==> config.mk <==
export PLATFORM = ihp-sg13g2
export DESIGN_NAME = xtop
export DESIGN_NICKNAME = d
export VERILOG_FILES = /design/src/rtl/xtop.sv
export SDC_FILE = /design/constraint.sdc
export NUM_CORES = 1
export LEC_CHECK = 0
export BUFFER_PORTS_ARGS = -buffer_cell sg13g2_buf_1
export CORE_ASPECT_RATIO = 1.75
export CORE_UTILIZATION = 39
export CTS_CLUSTER_SIZE = 4
export DETAILED_ROUTE_END_ITERATION = 16
export HOLD_SLACK_MARGIN = 0.08
export PLACE_DENSITY = 0.59
export SLEW_MARGIN = 20
export SYNTH_ARGS = -nofsm -noshare
export SYNTH_HDL_FRONTEND = slang
export SYNTH_HIERARCHICAL = 1
export SYNTH_SLANG_ARGS = --single-unit
export TNS_END_PERCENT = 20
==> constraint.sdc <==
create_clock -name clk -period 6.35 [get_ports clk]
set_input_delay 0 -clock clk [delete_from_list [all_inputs] [get_ports clk]]
set_output_delay 0 -clock clk [all_outputs]
set_load 0.02 [all_outputs]
==> src/rtl/xtop.sv <==
// Sign-magnitude calculator: button-loaded operands, four ALU ops, sticky
// divide-by-zero trap, and a scanned four-digit seven-segment readout.

module xtop_regf (
   input  logic       clk,
   input  logic       rst,
   input  logic       ld,
   input  logic [7:0] a_w,
   input  logic [7:0] b_w,
   input  logic       ex,
   input  logic [1:0] op_w,
   input  logic       r_we,
   input  logic [7:0] r_w,
   input  logic       trap_w,
   output logic [7:0] a,
   output logic [7:0] b,
   output logic [7:0] r,
   output logic       trap
);
   logic [7:0] regf [16];

   always_ff @(posedge clk or posedge rst) begin
      if (rst) begin
         for (int i = 0; i < 16; i++) regf[i] <= 8'h00;
      end else begin
         if (ld) begin
            regf[0] <= a_w;
            regf[1] <= b_w;
         end
         if (ex)   regf[2] <= {6'b0, op_w};
         if (r_we) regf[3] <= r_w;
         regf[4] <= {7'b0, trap_w};
         for (int i = 5; i < 16; i++) regf[i] <= 8'h00;
      end
   end

   assign a    = regf[0];
   assign b    = regf[1];
   assign r    = regf[3];
   assign trap = regf[4][0];
endmodule

module xtop #(
   parameter int REFRESH_W = 16
) (
   input  logic       clk,
   input  logic       rst,
   input  logic       Btn3,
   input  logic       Btn2,
   input  logic [7:0] Sw,
   output logic [7:0] Led,
   output logic [7:0] Disp,
   output logic [3:0] Disp_sel,
   output logic       trap
);
   logic [7:0] a, b, r;
   logic [7:0] a_w, b_w, r_w;
   logic       ld, ex, div0, r_we, trap_w;
   logic [7:0] div_b, abs_r;
   logic [REFRESH_W-1:0] presc_q, presc_d;
   logic [1:0] idx_q, idx_d;

   function automatic logic [7:0] sm2tc(input logic [3:0] s);
      logic [7:0] mag;
      mag = {5'b0, s[2:0]};
      // negating a zero magnitude yields zero, so -0 stores as 0
      return s[3] ? 8'h00 - mag : mag;
   endfunction

   function automatic logic [7:0] seg(input logic [7:0] v);
      logic [7:0] c;
      case (v)
         8'd0: c = 8'hC0;
         8'd1: c = 8'hF9;
         8'd2: c = 8'hA4;
         8'd3: c = 8'hB0;
         8'd4: c = 8'h99;
         8'd5: c = 8'h92;
         8'd6: c = 8'h82;
         8'd7: c = 8'hF8;
         8'd8: c = 8'h80;
         8'd9: c = 8'h90;
         default: c = 8'hFF;
      endcase
      return c;
   endfunction

   always_comb begin
      ld     = ~trap & Btn3;
      ex     = ~trap & ~Btn3 & Btn2;
      a_w    = sm2tc(Sw[7:4]);
      b_w    = sm2tc(Sw[3:0]);
      div0   = ex & (Sw[1:0] == 2'b10) & (b == 8'h00);
      r_we   = ex & ~div0;
      trap_w = trap | div0;
      div_b  = (b == 8'h00) ? 8'h01 : b;
      r_w    = r;
      case (Sw[1:0])
         2'b00: r_w = a + b;
         2'b01: r_w = a * b;
         2'b10: r_w = $signed(a) / $signed(div_b);
         2'b11: r_w = a - b;
         default: r_w = r;
      endcase
   end

   xtop_regf regf (
      .clk    (clk),
      .rst    (rst),
      .ld     (ld),
      .a_w    (a_w),
      .b_w    (b_w),
      .ex     (ex),
      .op_w   (Sw[1:0]),
      .r_we   (r_we),
      .r_w    (r_w),
      .trap_w (trap_w),
      .a      (a),
      .b      (b),
      .r      (r),
      .trap   (trap)
   );

   always_comb begin
      presc_d = presc_q + 1'b1;
      idx_d   = idx_q;
      if (presc_q == '1) idx_d = idx_q + 2'd1;
   end

   always_ff @(posedge clk or posedge rst) begin
      if (rst) begin
         presc_q <= '0;
         idx_q   <= 2'd0;
      end else begin
         presc_q <= presc_d;
         idx_q   <= idx_d;
      end
   end

   assign Led      = r;
   assign abs_r    = r[7] ? 8'h00 - r : r;
   assign Disp_sel = ~(4'b0001 << idx_q);

   always_comb begin
      Disp = 8'hFF;
      case (idx_q)
         2'd0: Disp = seg(abs_r % 8'd10);
         2'd1: Disp = seg((abs_r / 8'd10) % 8'd10);
         2'd2: Disp = seg(abs_r / 8'd100);
         2'd3: Disp = r[7] ? 8'hBF : 8'hFF;
         default: Disp = 8'hFF;
      endcase
   end
endmodule

==> summary.md, run 1 <==
| Metric | Value |
|---|---|
| Crit path time final | 5.80 ns |
| Largest net degree at the start of global routing | 9 |
| Share of layout cells above drive strength 1 | 4.15% |
| Leak pwr | 1.22 uW |
| IO Count | 33 |
| TritonCTS clock tree | done |
| Drt drc | 0 |
| Wire per inst | 27.1 um |
| Antenna violations before repair | 0 |
| Fin crit share | about nine tenths |
| Worst R2R End | regf/r[4] |
| Die Wd | 171 um |
| Worst-margin pin slew | 0.478 ns |
| Vias in the first global route | 7040 |
| Gr usage total | 8.52% |
| Skew-Pair Late Insertion Delay | 0.18 ns |
| Seq/Total Area, Yosys | between 10% and 20% |
| Routed WL | 30000 um |
| Die area | 46900 um2 |
| Reg2reg start | regf/b[0] |
| GP Congestion | 0.496 |
| Max-fanout violation count | 0 |
| Setup slack, reg-to-reg | approximately 0.55 ns |
| CP Capture Type | register |
| FP Rows | 62 |
| Slowest stage cell, crit path | a221oi_1 |
| Die H | between 200 and 300 um |
| Max-cap viol count | 0 |
| CTS clk-pin slew, worst paths | about 0.040 ns |
| Total power | 2550 uW |
| Initial Util | 39.9% |
| ANT nets after route | 0 |
| TritonCTS buffer count | 9 |
| Syn_nets | 1083 |
| DP Area | 12500 um2 |
| Worst hold path class | input port to register |
| Worst Setup Start Kind | register |
| Tap cells | 0 |
| Max frequency | around 0.17 GHz |
| Maximum VDD drop | 4930 uV |
| Root Driver | buf_8 |
| Gr ovfl total | 0 |
| Drt first pass iters | 5 |
| RSZ-0062 raised after global routing | no |
| Worst setup startpoint | regf/b[0] |
| Worst-path maximum fanout | 8 |
| Worst r2r path cells | 31 |
| Synthesized area | between 10000 and 15000 um2 |
| Critical Path RT | 6.41 ns |
| Crit Path Class | register to register |
| TNS Setup | 0 ns |
| Outcome | completed |
| H-tree lvl count | 3 |
| Post-synthesis cell count | about 1100 |
| Layout Nets | 1118 |
| Final instance area | approximately 13000 um2 |
| CP Capture Point | regf/r[4] |
| Crit-path most repeated cell | a221oi_1 |
| Slew Limit Fails | 0 |
| Post-synth cell types | 38 |
| Fin. Hold Viols | 0 |
| Top FF cell, synth | dfrbpq_1 |
| Dpl hpwl | between 20000 and 25000 um |
| P&R area growth vs syn | 0.829% |
| Via count | 7791 |
| Final worst setup slack | roughly 0.55 ns |
| Drt initial violations | 679 |
| First-pass GRT wire length | 46300 um |
| P per Cell Area | 199 nW/um2 |
| Setup Viol. Count Final | 0 |
| Ant diodes | 0 |
| Core region area | roughly 32000 um2 |
| Pre-CTS setup slack | 0.473 ns |
| IO Port Bufs | 31 |
| Yosys warns | 4 |
| Avg Vias per Cell | roughly 7 |
| Worst endpoint data arrival time | 5.86 ns |
| Longest Clk Path Bufs | 2 |
| Synth Register Bits | 43 |
| Sink Count | 43 |
| Max-slew headroom | 80.9% |
| Fillcell total | 2150 |
| Clk_skew | between 0.005 and 0.006 ns |
| Crit path largest cell delay | 0.37 ns |
| Mean Syn Cell Area | 11.9 um2 |
report_power, final:
| part | internal, uW | switching, uW |
|---|---|---|
| combinational | 697 | 1210 |
| clock | 107 | 79.3 |
| sequential | 415 | 40.9 |
| total | 1220 | 1330 |
synthesized netlist by cell type, types with 3 or more instances:
library cell | number | area share, %
a21o_1 | 20 | 2.0
a21oi_1 | 69 | 4.9
a21oi_2 | 7 | 0.80
a221oi_1 | 32 | 3.7
a22oi_1 | 27 | 2.3
and2_1 | 19 | 1.4
and3_1 | 9 | 0.90
and4_1 | 4 | 0.46
buf_1 | 56 | 3.2
buf_2 | 11 | 0.79
buf_4 | 12 | 1.4
buf_8 | 9 | 1.7
dfrbpq_1 | 43 | 17
inv_1 | 30 | 1.3
mux2_1 | 26 | 3.7
mux2_2 | 6 | 0.94
nand2_1 | 144 | 8.2
nand2_2 | 6 | 0.51
nand2b_1 | 20 | 1.4
nand3_1 | 42 | 3.0
nand3b_1 | 7 | 0.70
nand4_1 | 12 | 1.0
nor2_1 | 97 | 5.5
nor2_2 | 3 | 0.26
nor2b_1 | 22 | 1.6
nor3_1 | 45 | 3.2
nor3_2 | 5 | 0.64
nor4_1 | 10 | 0.86
nor4_2 | 6 | 1.0
o21ai_1 | 104 | 7.4
or2_1 | 24 | 1.7
or3_1 | 6 | 0.60
or4_1 | 8 | 0.92
xnor2_1 | 90 | 10
xor2_1 | 35 | 4.0
cell usage in the layout (no fill, tap or decap), drive strengths merged, types with 42 or more instances in the layout:
cell type	count
nand2	150
buf	121
o21ai	104
nor2	100
xnor2	90
a21oi	76
nor3	50
dfrbpq	43
nand3	42
flip-flops by register name, summed over array words and instances, names as in the netlist:
| signal | cells |
|---|---|
| idx_q | 2 |
| presc_q | 16 |
| regf/a | 8 |
| regf/b | 8 |
| regf/r | 8 |
| regf/trap | 1 |
metal layers:
| layer | up-vias | routed length (um) | global-route usage (%) |
|---|---|---|---|
| Metal4 | 0 | 3270 | 1.15 |
| Metal2 | 3594 | 16600 | 24.4 |
| Metal3 | 394 | 10200 | 9.92 |
| Metal5 | - | 0 | 0 |
| Metal1 | 3803 | - | - |
critical path, delay by kind of cell (launching register included):
kind	cells	cell delay, ns
xor gates and xnor gates	2	0.35
and+or+nand+nor	8	1.12
muxes	2	0.30
buffers and inverters	4	0.73
AOI/OAI and AO/OA	15	2.96
DFF	1	0.23
worst min-delay path by stage:
stage	startpoint	slack (ns)	cells past startpoint	end
detailed placement	Btn3	0.25	3	regf/trap
floorplan	Sw[4]	0.13	1	regf/a[0]
global route	Sw[4]	0.1	2	regf/a[0]
finish	Sw[4]	0.09	2	regf/a[0]
global placement	Btn3	0.25	3	regf/trap
CTS	Sw[4]	0.08	2	regf/a[0]
through the flow:
step | utilization [%] | std cells | hold slack, ns
4_1_cts | 40.0 | 1102 | 0.0840
3_3_place_gp | 39.2 | 1086 | 0.246
6_report | 40.2 | 1109 | 0.0918
2_1_floorplan | - | 1071 | 0.129
3_5_place_dp | 39.2 | 1086 | 0.252
5_1_grt | 40.2 | 1109 | 0.0972
cell families after synthesis:
logic type / after synthesis / share of synthesized area (%)
flops: 43 / 16.6
other cells: 1 / 0.0572
compound gates: 259 / 21.1
simple gates: 491 / 34.2
xor+xnor: 125 / 14.3
mux: 32 / 4.66
buf+inv: 120 / 9.04
repair_timing:
action,in CTS,in global routing
hold buffers,2,0
resized for setup,0,0
endpoints found under the setup margin,0,7
endpoints found under the hold margin,1,0
setup buffers,0,7
final cells by class:
class / count / area (um2) / share of cell area, %
clock buffers: 9 / 212 / 1.66
flip-flops and latches: 43 / 2110 / 16.5
inverters: 30 / 163 / 1.28
clock inverters: 5 / 27.2 / 0.213
repair buffers: 114 / 849 / 6.64
tie cells: 1 / 7.26 / 0.0567
multi-input cells: 907 / 9430 / 73.7
(Power assumes the default switching activity.)
==> inputs of run 2 (changes only) <==
--- a/config.mk
+++ b/config.mk
@@ -11,7 +11,8 @@
 export CTS_CLUSTER_SIZE = 4
 export DETAILED_ROUTE_END_ITERATION = 16
 export HOLD_SLACK_MARGIN = 0.08
-export PLACE_DENSITY = 0.59
+export MAX_ROUTING_LAYER = Metal4
+export PLACE_DENSITY = 0.63
 export SLEW_MARGIN = 20
 export SYNTH_ARGS = -nofsm -noshare
 export SYNTH_HDL_FRONTEND = slang
==> run 2 against run 1 <==
  * Sequential share of layout area about the same
  * Sequential power about the same
  * Critical path depth down 2
  * Count of clock-buffer cells in the layout unchanged
  * Combinational power about the same
  * Hold slack better by 0.022 ns
  * Largest cell class unchanged
==> summary.md, run 2 (same netlist as run 1, synthesis figures left out) <==
| Metric | Value |
|---|---|
| Final worst setup slack | 0.603 ns |
| Max-cap viol count | 0 |
| Gr usage total | a little under an eighth |
| Layer with the highest usage | Metal2 |
| Max frequency | approximately 0.17 GHz |
| Fin crit share | 90.5% |
| H-tree lvl count | 3 |
| Worst-margin pin slew | between 0.5 and 0.6 ns |
| Sink Count | 43 |
| Drt first pass iters | 6 |
| Gr ovfl total | 0 |
| Slowest stage cell, crit path | a221oi_1 |
| Die H | roughly 270 um |
| Share of layout cells above drive strength 1 | between 4 and 5% |
| Commonest cells after routing, fill and taps aside | nand2_1 (144), buf_1 (110), o21ai_1 (104) |
| TritonCTS buffer count | 9 |
| Fin. Hold Viols | 0 |
| ANT nets after route | 0 |
| Flop pwr share | a little under a fifth |
| FP Rows | 62 |
| Avg Vias per Cell | about 7.1 |
| Max-fanout violation count | 0 |
| Grt Metal3 use | 9.82% |
| Worst Setup Start Kind | register |
| Routed WL | 29500 um |
| Max-slew headroom | 79.9% |
| Drt initial violations | 709 |
| TNS Setup | 0 ns |
| Largest net degree at the start of global routing | 9 |
| Drt drc | 0 |
| Dpl hpwl | between 20000 and 25000 um |
| CTS clk-pin slew, worst paths | 0.03 ns |
| Die area | 46900 um2 |
| Outcome | completed |
| WL Metal3 | 9900 um |
| Crit Path Class | register to register |
| Vias in the first global route | 7043 |
| Via count | 7838 |
| Register Area | 2110 um2 |
| Die Wd | 171 um |
| Final instance area | 12800 um2 |
| WL Metal2 | 16300 um |
| GP Congestion | 0.620 |
| Routed wl Metal4 | roughly 3300 um |
| Antenna violations before repair | 0 |
| Wire per inst | 26.6 um |
| Fillcell total | 2174 |
| First-pass GRT wire length | 46700 um |
| IO Port Bufs | 31 |
| Clk_skew | between 0.005 and 0.006 ns |
| Root Driver | buf_8 |
| Tap cells | 0 |
| Area of the multi-input gates | around 9400 um2 |
| Net Sw Power | 1300 uW |
| Initial Util | 39.9% |
| DP Area | 12500 um2 |
| P&R area growth vs syn | 0.886% |
| Worst-path maximum fanout | 7 |
| CP Capture Type | register |
| Leak pwr | 1.21 uW |
| Ant diodes | 0 |
| Skew-Pair Late Insertion Delay | 0.18 ns |
| Largest reg by FF count | presc_q |
| Layout Nets | 1118 |
| P per Cell Area | 197 nW/um2 |
| Finished Core Util | between 40 and 50% |
| Worst endpoint data arrival time | between 5 and 6 ns |
| Clock power share | around 7.3% |
| Setup Viol. Count Final | 0 |
| Slew Limit Fails | 0 |
| IO Count | 33 |
| Pint | 1210 uW |
| Combinational power share | 74.5% |
| Pre-CTS setup slack | 0.633 ns |
| Core region area | 31800 um2 |
| Critical Path RT | 6.40 ns |
| Crit path largest cell delay | 0.38 ns |
| RSZ-0062 raised after global routing | no |
| Maximum VDD drop | 3770 uV |
| Crit path time final | 5.75 ns |
| GR Util Metal4 | less than 1% |
| Worst hold path class | input port to register |
| Global-route Metal2 utilization | 24.6% |
| Net Sw Frac | between 50% and 60% |
| Longest Clk Path Bufs | 2 |
| TritonCTS clock tree | done |
| Commonest non-fill, non-tap cell in the layout | nand2_1 |
| Max reg flops | 16 |
==> run 2: cell count changes in the layout (fill, tap and decap cells not counted) <==
| cell | delta |
|---|---|
| dlygate4sd3_1 | +1 |
| buf_2 | -1 |
==> run 2: cell type report <==
class / count / share of cell area, %
multi-input combinational: 907 / 73.7
sequential: 43 / 16.5
timing repair buffer: 114 / 6.69
clock buffer: 9 / 1.66
inverter: 30 / 1.28
clock inverter: 5 / 0.213
tie: 1 / 0.0567
==> run 2: stage by stage <==
stage | power, uW | std cells | hold WS [ns]
floorplan | 1940 | 1071 | 0.129
global placement | 2310 | 1087 | 0.230
detailed placement | 2320 | 1087 | 0.238
CTS | 2510 | 1104 | 0.103
global route | 2750 | 1109 | 0.114
finish | 2520 | 1109 | 0.114
==> run 2: worst max-delay path, delay by kind of cell (launching register included) <==
family | cells | cell delay [ns]
compound gates | 14 | 2.83
mux | 2 | 0.30
simple gates | 7 | 1.25
flops | 1 | 0.25
buf+inv | 4 | 0.64
xor+xnor | 2 | 0.36
==> run 2: worst paths after layout <==
path | start | end | slack, ns | depth (start not counted)
setup reg to reg | regf/b[1] | regf/r[4] | 0.60 | 29
setup / recovery | regf/b[1] | regf/r[4] | 0.60 | 29
max in group asynchronous | rst | regf/r[2] | 5.59 | 4
hold reg to reg | presc_q[15] | presc_q[15] | 0.28 | 1
hold / removal | Sw[6] | regf/a[2] | 0.11 | 3
min in group asynchronous | rst | regf/b[2] | 0.24 | 2
==> run 2: power groups by stage <==
stage          Clock, uW  Combinational [uW]  Sequential [uW]
6_report             184                1880              458
5_1_grt              198                2090              465
4_1_cts              188                1870              459
3_5_place_dp           0                1860              463
3_3_place_gp           0                1840              461
2_1_floorplan          0                1490              451
==> run 2: repair_timing <==
| item | CTS | global route |
|---|---|---|
| hold buffers | 3 | 0 |
| setup buffers | 0 | 5 |
| endpoints found under the hold margin | 2 | 0 |
| endpoints found under the setup margin | 0 | 6 |
| resized for setup | 0 | 0 |
==> run 2: layer usage <==
layer	part of all wire, %	vias to the layer above
Metal5	0	-
Metal4	11	0
Metal2	55	3573
Metal3	34	449
Metal1	-	3816
==> inputs of run 3 (changes only) <==
==> constraint.sdc (replaced) <==
create_clock -name clk -period 6.9 [get_ports clk]
set_input_delay 0 -clock clk [delete_from_list [all_inputs] [get_ports clk]]
set_output_delay 0 -clock clk [all_outputs]
set_load 0.02 [all_outputs]
==> run 3 against run 2 <==
  * Critical path depth shrank 1
  * Count of clock-buffer cells in the layout is the same
  * Non-clock buffer count shrank 7
  * Sequential share of layout area grew 0.068 points
  * Die area is the same
  * Total power shrank 7.8%
  * Sequential power shrank 7.9%
  * Utilization shrank 0.17 points
  * Cell count shrank 0.63%
  * Register-to-register slack gained 0.51 ns
  * Setup slack gained 0.51 ns
  * Flip-flop and latch count is the same
  * Highest routed layer unchanged
==> summary.md, run 3 (same netlist as run 1, synthesis figures left out) <==
| Metric | Value |
|---|---|
| Leak pwr | roughly 1.2 uW |
| Worst r2r path cells | 28 |
| Tap cells | 0 |
| Routed wl Metal4 | 3470 um |
| Crit path time final | 5.78 ns |
| Die area | 46900 um2 |
| Non-Filler Instances | approximately 1100 |
| Sink Count | 43 |
| Vias in the first global route | 6874 |
| Gr usage total | about an eighth |
| Hold buffers post-CTS | 3 |
| First-pass GRT wire length | 46400 um |
| Worst Setup Start Kind | register |
| Worst endpoint data arrival time | 5.84 ns |
| Largest reg by FF count | presc_q |
| Max-cap viol count | 0 |
| GP Congestion | 0.639 |
| TritonCTS buffer count | 9 |
| Fin crit share | 83.8% |
| Layout Nets | ~1100 |
| Worst-path maximum fanout | 8 |
| Worst-margin pin slew | 0.491 ns |
| Gr ovfl total | 0 |
| IO Port Bufs | 31 |
| Share of layout cells above drive strength 1 | ~4.0% |
| WL Metal2 | 16700 um |
| Outcome | completed |
| Max reg flops | 16 |
| Drt first pass iters | 4 |
| Commonest cells after routing, fill and taps aside | nand2_1 (144), o21ai_1 (104), buf_1 (104) |
| Routed WL | 29900 um |
| FP Rows | 62 |
| CTS clk-pin slew, worst paths | approximately 0.03 ns |
| Top sig layer | Metal4 |
| PostCTS Resize Cnt | 0 |
| Wire per inst | ~27 um |
| Crit Path Class | register to register |
| Max-fanout violation count | 0 |
| Slowest stage cell, crit path | xnor2_1 |
| Antenna violations before repair | 0 |
| Clk_skew | approximately 0.0079 ns |
| Slew Limit Fails | 0 |
| TritonCTS clock tree | done |
| Drt drc | 0 |
| Critical Path RT | 6.96 ns |
| Die Wd | 171 um |
| Initial Util | about 40% |
| Crit-path most repeated cell | a221oi_1 |
| Dpl hpwl | 24900 um |
| P&R area growth vs syn | 0.472% |
| Placed cell count | 1085 |
| RSZ-0062 raised after global routing | no |
| CP Capture Type | register |
| Crit path largest cell delay | 0.37 ns |
| Ant diodes | 0 |
| Fin. Hold Viols | 0 |
| Drt initial violations | 769 |
| WL Metal3 | 9800 um |
| TNS Setup | 0 ns |
| Maximum VDD drop | 7340 uV |
| Postcts setup bufs | 0 |
| Avg Vias per Cell | 7.09 |
| Final instance area | 12800 um2 |
| H-tree lvl count | 3 |
| Max-slew headroom | 80.4% |
| Setup Viol. Count Final | 0 |
| Max frequency | 0.173 GHz |
| P per Cell Area | around 180 nW/um2 |
| Root Driver | buf_8 |
| Hold Worst Slack | 0.108 ns |
| Die H | 274 um |
| ANT nets after route | 0 |
| Via count | 7815 |
| Commonest non-fill, non-tap cell in the layout | nand2_1 |
| Worst hold path class | input port to register |
| Core region area | 31800 um2 |
| Hold depth | 3 |
| Skew-Pair Late Insertion Delay | 0.18 ns |
| DP Area | approximately 12000 um2 |
| Largest net degree at the start of global routing | 9 |
| Total power | 2320 uW |
| Longest Clk Path Bufs | 2 |
| Setup slack, reg-to-reg | 1.12 ns |
| IO Count | 33 |
[run 3: changes by cell type in the layout (fill, tap and decap cells not counted), sizes merged]
cell | previous run | this run
buf | 120 | 113
[run 3: worst max-delay path: cells and delay by family (launching register included)]
kind / cells / cell delay, ns
AOI/OAI and AO/OA: 13 / 2.70
buffers and inverters: 3 / 0.50
xor gates and xnor gates: 2 / 0.51
DFF: 1 / 0.27
and+or+nand+nor: 8 / 1.35
muxes: 2 / 0.31
[run 3: final cells by class]
class	instances	area (um2)
multi-input combinational	907	9430
clock buffer	9	212
tie	1	7.26
sequential	43	2110
inverter	30	163
timing repair buffer	107	804
fill	2119	19100
clock inverter	5	27.2
[run 3: per-layer routing]
metal   vias to the layer above  track usage [%]
Metal1                     3795                -
Metal4                        0            0.715
Metal2                     3531             25.5
Metal3                      489             9.27
Metal5                        -                -
[run 3: path summary, 6_finish.rpt]
kind / startpoint / to
setup / recovery: regf/b[1] / regf/r[4]
hold / removal: Sw[6] / regf/a[2]
max in group asynchronous: rst / regf/a[5]
hold reg to reg: presc_q[7] / presc_q[7]
setup reg to reg: regf/b[1] / regf/r[4]
min in group asynchronous: rst / presc_q[10]
[run 3: metrics by stage]
stage                     worst slack, ns  util [%]
final                                1.12      40.1
after global routing                0.538      40.1
after CTS                            1.19      40.1
after detailed placement             1.23      39.1
after global placement               1.29      39.1
after floorplan                      2.39         -
[run 3: report_power, final]
group	internal (uW)	switching [uW]	total [uW]
combinational	635	1100	1730
sequential	382	39.7	422
clock	98.0	69.8	169
